===== src/rtl/router_tx_if.sv =====
// router_tx_if: PE-side, config and array-bus signals of router_tx; master = router_tx, slave = PE/arbiter side
interface router_tx_if #(
  parameter int DATA_WIDTH = 16,
  parameter int ID_WIDTH   = 8
);
  logic                  config_state;
  logic                  ce;
  logic [ID_WIDTH-1:0]   cfg_id;
  logic [DATA_WIDTH-1:0] pe_data_out;
  logic                  pe_data_out_en;
  logic                  pe_ready;
  logic                  bus_req;
  logic                  bus_grant;
  logic [DATA_WIDTH-1:0] bus_data_out;
  logic                  bus_data_valid;
  logic [ID_WIDTH-1:0]   bus_src_id;
  logic                  overflow;
  modport master (
    input  config_state, ce, cfg_id, pe_data_out, pe_data_out_en, bus_grant,
    output pe_ready, bus_req, bus_data_out, bus_data_valid, bus_src_id, overflow
  );
  modport slave (
    output config_state, ce, cfg_id, pe_data_out, pe_data_out_en, bus_grant,
    input  pe_ready, bus_req, bus_data_out, bus_data_valid, bus_src_id, overflow
  );
endinterface


===== src/rtl/router_tx.sv =====
// router_tx: buffers PE result words and sends them on the array bus tagged with my_id (clk, rst, io: router_tx_if.master; ROUTER_TX_BURST_EN enables multi-word grants)
module router_tx #(
  parameter int DATA_WIDTH = 16,
  parameter int ID_WIDTH   = 8,
  parameter int FIFO_DEPTH = 4,
  parameter int FIFO_AW    = 2
) (
  input logic          clk,
  input logic          rst,
  router_tx_if.master  io
);
  localparam int CW = FIFO_AW + 1;
  localparam logic [CW-1:0] FULL = CW'(FIFO_DEPTH);
  typedef enum logic [1:0] {IDLE, REQ, SEND, GAP} state_t;
  state_t                state, state_nx;
  logic [DATA_WIDTH-1:0] mem [FIFO_DEPTH];
  logic [FIFO_AW-1:0]    wr_ptr, rd_ptr;
  logic [CW-1:0]         count, count_nx;
  logic [ID_WIDTH-1:0]   my_id;
  logic                  push, pop, empty;
  assign empty = count == '0;
  assign push = io.pe_data_out_en && io.pe_ready && !io.config_state;
`ifdef ROUTER_TX_BURST_EN
  assign pop = (state == REQ || state == SEND) && io.bus_grant && !empty && !io.config_state;
`else
  // one word per grant: only the REQ edge that sees the grant pops
  assign pop = state == REQ && io.bus_grant && !empty && !io.config_state;
`endif
  assign count_nx = count + CW'(push) - CW'(pop);
  assign io.bus_src_id = my_id;
  always_comb begin
    state_nx = state;
    if (io.config_state) state_nx = IDLE;
    else
      unique case (state)
        IDLE: state_nx = empty ? IDLE : REQ;
        REQ:  state_nx = io.bus_grant ? SEND : REQ;
`ifdef ROUTER_TX_BURST_EN
        SEND: state_nx = !io.bus_grant ? (empty ? IDLE : REQ) : (empty ? GAP : SEND);
`else
        SEND: state_nx = GAP;
`endif
        GAP:  state_nx = IDLE;
      endcase
  end
  always_ff @(posedge clk)
    if (push) mem[wr_ptr] <= io.pe_data_out;
  always_ff @(posedge clk) begin
    if (rst) begin
      state             <= IDLE;
      wr_ptr            <= '0;
      rd_ptr            <= '0;
      count             <= '0;
      my_id             <= '0;
      io.pe_ready       <= 1'b1;
      io.overflow       <= 1'b0;
      io.bus_req        <= 1'b0;
      io.bus_data_valid <= 1'b0;
      io.bus_data_out   <= '0;
    end else begin
      state             <= state_nx;
      count             <= count_nx;
      io.pe_ready       <= count_nx != FULL;
      io.bus_req        <= state_nx == REQ || state_nx == SEND;
      io.bus_data_valid <= pop;
      if (io.config_state && io.ce) my_id <= io.cfg_id;
      if (push) wr_ptr <= wr_ptr + FIFO_AW'(1);
      if (pop) begin
        rd_ptr          <= rd_ptr + FIFO_AW'(1);
        io.bus_data_out <= mem[rd_ptr];
      end
      if (io.pe_data_out_en && !io.pe_ready && !io.config_state) io.overflow <= 1'b1;
    end
  end
endmodule


===== src/flat_wrapper.sv =====
// flat-port wrapper written by rule: the top's interface ports become plain ports
module router_tx_flat 
#(
  parameter int DATA_WIDTH = 16,
  parameter int ID_WIDTH   = 8,
  parameter int FIFO_DEPTH = 4,
  parameter int FIFO_AW    = 2
)
  (clk, rst, io_config_state, io_ce, io_cfg_id, io_pe_data_out, io_pe_data_out_en, io_bus_grant, io_pe_ready, io_bus_req, io_bus_data_out, io_bus_data_valid, io_bus_src_id, io_overflow);
  router_tx_if #(.DATA_WIDTH(DATA_WIDTH), .ID_WIDTH(ID_WIDTH)) io_i ();
  input logic clk;
  input logic rst;
  input wire logic [$bits(io_i.config_state)-1:0] io_config_state;
  input wire logic [$bits(io_i.ce)-1:0] io_ce;
  input wire logic [$bits(io_i.cfg_id)-1:0] io_cfg_id;
  input wire logic [$bits(io_i.pe_data_out)-1:0] io_pe_data_out;
  input wire logic [$bits(io_i.pe_data_out_en)-1:0] io_pe_data_out_en;
  input wire logic [$bits(io_i.bus_grant)-1:0] io_bus_grant;
  output wire logic [$bits(io_i.pe_ready)-1:0] io_pe_ready;
  output wire logic [$bits(io_i.bus_req)-1:0] io_bus_req;
  output wire logic [$bits(io_i.bus_data_out)-1:0] io_bus_data_out;
  output wire logic [$bits(io_i.bus_data_valid)-1:0] io_bus_data_valid;
  output wire logic [$bits(io_i.bus_src_id)-1:0] io_bus_src_id;
  output wire logic [$bits(io_i.overflow)-1:0] io_overflow;
  assign io_i.config_state = io_config_state;
  assign io_i.ce = io_ce;
  assign io_i.cfg_id = io_cfg_id;
  assign io_i.pe_data_out = io_pe_data_out;
  assign io_i.pe_data_out_en = io_pe_data_out_en;
  assign io_i.bus_grant = io_bus_grant;
  assign io_pe_ready = io_i.pe_ready;
  assign io_bus_req = io_i.bus_req;
  assign io_bus_data_out = io_i.bus_data_out;
  assign io_bus_data_valid = io_i.bus_data_valid;
  assign io_bus_src_id = io_i.bus_src_id;
  assign io_overflow = io_i.overflow;
  router_tx #(.DATA_WIDTH(DATA_WIDTH), .ID_WIDTH(ID_WIDTH), .FIFO_DEPTH(FIFO_DEPTH), .FIFO_AW(FIFO_AW)) u_core (.clk(clk), .rst(rst), .io(io_i));
endmodule

===== config.mk =====
export PLATFORM = asap7
export DESIGN_NAME = router_tx_flat
export DESIGN_NICKNAME = d
export VERILOG_FILES = /design/src/rtl/router_tx_if.sv /design/src/rtl/router_tx.sv /design/src/flat_wrapper.sv
export SDC_FILE = /design/constraint.sdc
export NUM_CORES = 1
export LEC_CHECK = 0
export BUFFER_PORTS_ARGS = -buffer_cell BUFx2_ASAP7_75t_R
export CAP_MARGIN = 30
export CORE_ASPECT_RATIO = 1.25
export CORE_UTILIZATION = 59
export CORNER = TC
export DETAILED_ROUTE_END_ITERATION = 8
export GPL_TIMING_DRIVEN = 0
export HOLD_SLACK_MARGIN = 6.0
export PLACE_DENSITY = 0.89
export SETUP_SLACK_MARGIN = 5.0
export SLEW_MARGIN = 20
export SYNTH_ARGS = -nofsm -noshare
export SYNTH_HDL_FRONTEND = slang
export SYNTH_SLANG_ARGS = --single-unit

===== constraint.sdc =====
# times in ps, capacitances in fF
create_clock -name clk -period 810 [get_ports clk]
set_input_delay 162 -clock clk [delete_from_list [all_inputs] [get_ports clk]]
set_output_delay 162 -clock clk [all_outputs]
set_load 10 [all_outputs]

Word-level counts from Yosys, hierarchy flattened

Memories as Yosys holds them, arrays and structs flattened. A register that Yosys moved wholly into a read port is not among the register bits.
Cells that the tools add are included.

Logic and storage cells: 40
Memories kept: 1
Flip-flop bits (word level): 21
Memory bits (writable): 64

Memories:

| name       | depth | width | read ports | clocked after Yosys merged registers in | wr ports | RTL line        | source |
|---|---|---|---|---|---|---|---|
| u_core.mem | 4     | 16    | 1          | 1                                       | 1        | router_tx.sv:16 | `logic [DATA_WIDTH-1:0] mem [FIFO_DEPTH];` |

Multiplexer cells: 6
Reductions and logical operators: 14
Add/sub/neg operators: 4
Equality and inequality tests: 6

Operators by type and width:

| cell                                           | count |
|---|---|
| logical AND 1 bit                              | 8 |
| one-hot mux 2 bit (4 select lines)             | 1 |
| == test 2 bit (second input constant)          | 3 |
| adder 2 x 1 -> 2 bit (second input constant)   | 2 |
| == test 2 x 1 -> 1 bit (second input constant) | 2 |
| 2-to-1 mux 2 bit                               | 2 |
| adder 3 x 1 -> 3 bit                           | 1 |
| zero test 1 bit                                | 3 |
| zero test 3 bit                                | 1 |
| 2-to-1 mux 1 bit                               | 3 |
| != test 3 bit (second input constant)          | 1 |
| subtractor 3 x 1 -> 3 bit                      | 1 |
| zero test 2 bit                                | 1 |
| logical OR 1 bit                               | 1 |

Depth between registers and ports, before layout

Depth after elaboration: 6
Gate-level depth with buffers: 9
Depth with buffers taken out: 7

Least setup slack after synthesis

OpenSTA, ideal clock, no wires.

Path kind: input-to-reg
Start point: input port io_config_state
End point: register, netlist name u_core.io.pe_ready
Path slack: 368.5 ps
Stages on the path: 9
Path buffers: 2
Setup time: 7.4 ps
Data arrival time: 434.1 ps
Path through: BUFx6f OR2x2 OR3x2 BUFx6f OR2x2 FAx1 XOR2x2 XNOR2x2 OR5x1

Word-level cells in the longest chain between the ends: 5
Elaborated cells on any way between the ends: 6

Ends and longest elaborated chain:

| item                          | RTL line                         | source |
|---|---|---|
| start: declaration            | flat_wrapper.sv:13               | `input wire logic [$bits(io_i.config_state)-1:0] io_config_state;` |
| zero test 1 bit (*)           | router_tx.sv:22, router_tx.sv:27 |  |
| logical AND 1 bit             | router_tx.sv:22                  | `assign push = io.pe_data_out_en && io.pe_ready && !io.config_state;` |
| adder 3 x 1 -> 3 bit          | router_tx.sv:29                  | `assign count_nx = count + CW'(push) - CW'(pop);` |
| subtractor 3 x 1 -> 3 bit (*) | router_tx.sv:29                  |  |
| != test 3 bit (*)             | router_tx.sv:63                  | `io.pe_ready <= count_nx != FULL;` |

Mark *: on every way between the ends. The rest lies on a longest branch, timed or not.
A chain may end at the register's enable or synchronous reset.

Worst setup path after layout

Start point: input port io_config_state
End point: register, netlist name u_core.io.pe_ready

Word-level cells in the longest chain between the ends: 5
Elaborated cells on any way between the ends: 6

Ends and longest elaborated chain:

| item                          | RTL line |
|---|---|
| zero test 1 bit (*)           | router_tx.sv:22, router_tx.sv:27 |
| logical AND 1 bit             | router_tx.sv:22 |
| adder 3 x 1 -> 3 bit          | router_tx.sv:29 |
| subtractor 3 x 1 -> 3 bit (*) | router_tx.sv:29 |
| != test 3 bit (*)             | router_tx.sv:63 |

Marked as above.

==> summary.txt <==
Yosys
  • Largest cells by area after synthesis: DFFHQNx1 (46%), NAND2x1 (15%), OA21x2 (11%)
  • Syn avg cell area: about 0.13 sq um
  • Seq/Total Area, Yosys: a little under half
  • Net Count, Synth: 526
  • Synthesized flop and latch total: 101
  • Post-synth top area share: between 40 and 50%
  • Synth unique cells: 25
  • Yosys warnings: 1
  • Synthesized area: ~64 sq um
  • Syn Inst Count: slightly below 500
  • Area leader, netlist: DFFHQNx1

Timing
  • Clk_skew: 4.987 ps
  • Relative slew slack: about three quarters
  • Final hold viol count: 0
  • Setup violators final: 0
  • Final Max Slew Viols: 0
  • Fmax: approximately 2600 MHz
  • Setup TNS Final: 0 ps
  • Period minus WS final: between 300 and 400 ps
  • PnR worst setup slack: around 420 ps
  • Worst Tran Pin Value: between 70 and 80 ps
  • Unrepaired setup endpoints after global routing: false
  • Period utilisation layout: between 40% and 50%

Setup path
  • Startpoint Class: input port
  • Worst Path Required: 874 ps
  • Critical Path Stages: 9
  • Critical-path cell list: BUFx6f -> OR2x2 -> OR3x2 -> BUFx6f -> OR2x2 -> FAx1 -> XOR2x2 -> XNOR2x2 -> OR5x1
  • WP data arrival: 449 ps
  • Worst path bufs/invs: 2
  • Largest stage delay, worst path: about 47 ps
  • Crit-path slowest cell: OR5x1
  • Critical path class: in -> reg
  • Worst r2r path cells: 8
  • CP Max Fanout: 10
  • Kind of end point of the critical path: register
  • Critical path's top delay family: simple AND/OR/NAND/NOR gates

Global routing
  • Global-route usage over all layers: 10.52%
  • GRT M4 Usage: under 10%
  • M3 usage: a little under a quarter
  • Largest net degree at the start of global routing: 18
  • Global-route wire length before repair: between 2000 and 2500 microns
  • Most Crowded Layer GR: M3
  • M2 Track Usage GR: between 20% and 30%
  • Vias in the first global route: ~4200
  • GRT Residual Overflow: 0

Cells and area
  • Proportion of layout cells with a drive suffix above 1: 43.46%
  • Commonest non-fill, non-tap cell in the layout: NAND2x1
  • Area Overhead vs Synth: 14.04%
  • Total Nets Final: ~590
  • Diodes inserted: 0
  • Fin util: between 60% and 70%
  • Commonest cells after routing, fill and taps aside: NAND2x1 (108), DFFHQNx1 (101), BUFx2 (80), INVx1 (71), OA21x2 (69)

Hold path
  • Hold Crit Depth: 2
  • Hold crit path type: reg -> reg

Floorplanning
  • Die width: 11.34 microns
  • Io pins: 58
  • # rows: 42
  • Die area: about 150 sq um
  • Core Region: 105.3 sq um
  • Die Height: 13.67 microns
  • Initial Util: about three fifths

Route
  • Routed vias: 4421
  • DRT iter0 DRCs: just over 100
  • Router iterations before antenna repair: 4
  • Detailed-route DRC error count: 0
  • Wire per inst: 1.945 microns
  • Total wire length: 1264 microns
  • Vias/cell: between 6 and 7
  • Routed Antenna Nets: 0

Clock tree
  • Postcts setup bufs: 0
  • Clock Root Buffer: BUFx4
  • Cts repair resizes: 0
  • Total CTS buffers: 9
  • # hold bufs at CTS: 0
  • TritonCTS clock tree: done
  • H-tree levels: 3
  • Clock Path Buffers: 2
  • Clock Pin Slew Worst Setup and Hold Paths: about 31 ps
  • CTS sink count: 101
  • Worst-Skew Late Latency: 69 ps

Placed design
  • IO buf count: 55
  • Placer Congestion: approximately 0.52
  • HPWL reported at the end of detailed placement: ~900 microns
  • Worst slack at placement: approximately 360 ps

Outcome
  • Outcome: completed

Job
  • Max-Cap Viols: 0

Power and ir drop
  • Power density cells: 5736 nW/um^2
  • Tot Pwr: around 420 uW
  • Max VDD drop: about 0.0025 V
  • Static Leak: ~0.067 uW
==> synthesized netlist by cell type <==
library cell  number
INVx1             71
BUFx2             25
FAx1               1
OA211x2           58
AND2x2             4
AND5x1             1
OAI21x1            1
OA21x2            69
NOR2x1             5
BUFx3              7
OR2x2              2
XNOR2x2            3
XOR2x2             1
INVx2              1
OA31x2             1
NAND3x1            1
BUFx6f             3
OR5x1              5
OR3x1             17
AO21x1             2
NAND2x1          108
AND3x1             5
OR3x2              1
DFFHQNx1         101
NOR3x1             2
==> per-stage QoR <==
stage,cell area (sq um),hold WS (ps),std cells
2_1_floorplan,64.27,64.30,495
3_3_place_gp,70.73,65.40,634
3_5_place_dp,70.73,65.19,634
4_1_cts,73.29,64.82,650
5_1_grt,73.29,66.24,650
6_report,73.29,64.59,650
==> registers in the layout (all words and copies together), names as in the netlist <==
| name | count |
|---|---|
| u_core.io.bus_data_valid | 1 |
| u_core.count | 3 |
| u_core.io.bus_src_id | 8 |
| u_core.io.bus_data_out | 16 |
| u_core.io.bus_req | 1 |
| u_core.rd_ptr | 2 |
| u_core.io.pe_ready | 1 |
| u_core.state | 2 |
| u_core.io.overflow | 1 |
| u_core.mem | 64 |
| u_core.wr_ptr | 2 |
==> cell families (layout without fill, tap and decap cells) <==
kind of cell | count (synthesis) | after routing | share of synthesized area (%)
buf+inv | 107 | 178 | 9.392
flops | 101 | 101 | 45.83
xor+xnor | 4 | 4 | 0.9982
fa+ha+maj | 1 | 1 | 0.3176
compound gates | 131 | 131 | 22.28
simple gates | 151 | 151 | 21.19
==> worst min-delay path, stage by stage (launching register included) <==
cell      delay [ps]
DFFHQNx1          57
NAND2x1           10
OA21x2            16
==> power by group <==
| part | switching [uW] | internal (uW) | leakage, uW |
|---|---|---|---|
| clock network | 52.3 | 52.5 | 0.00324 |
| registers | 23.4 | 197 | 0.0225 |
| logic | 38.2 | 56.9 | 0.0412 |
| total | 114 | 306 | 0.0670 |
==> layer usage <==
| metal | routed length, microns | vias to the layer above |
|---|---|---|
| M5 | 44 | 0 |
| M2 | 424 | 2343 |
| M7 | 0 | - |
| M4 | 148 | 44 |
| M6 | 0 | 0 |
| M3 | 646 | 289 |
| M1 | - | 1745 |
==> worst paths after layout <==
kind                      from            endpoint  slack (ps)
max            io_config_state  u_core.io.pe_ready         425
min          u_core.mem[3][15]   u_core.mem[3][15]          65
max reg2reg    u_core.state[0]  u_core.io.pe_ready         462
min reg2reg  u_core.mem[3][15]   u_core.mem[3][15]          65
==> cell type report <==
class                           count  area (sq um)
Clock buffer                       12         1.997
Inverter                           72         3.164
Multi-Input combinational cell    287         28.78
Clock inverter                      4        0.5686
Timing Repair Buffer               55         4.010
Tap cell                           84         2.449
Buffer                             35         2.872
Fill cell                         526         32.03
Sequential cell                   101         29.45
No activity file was read; power rests on OpenSTA's default activity.
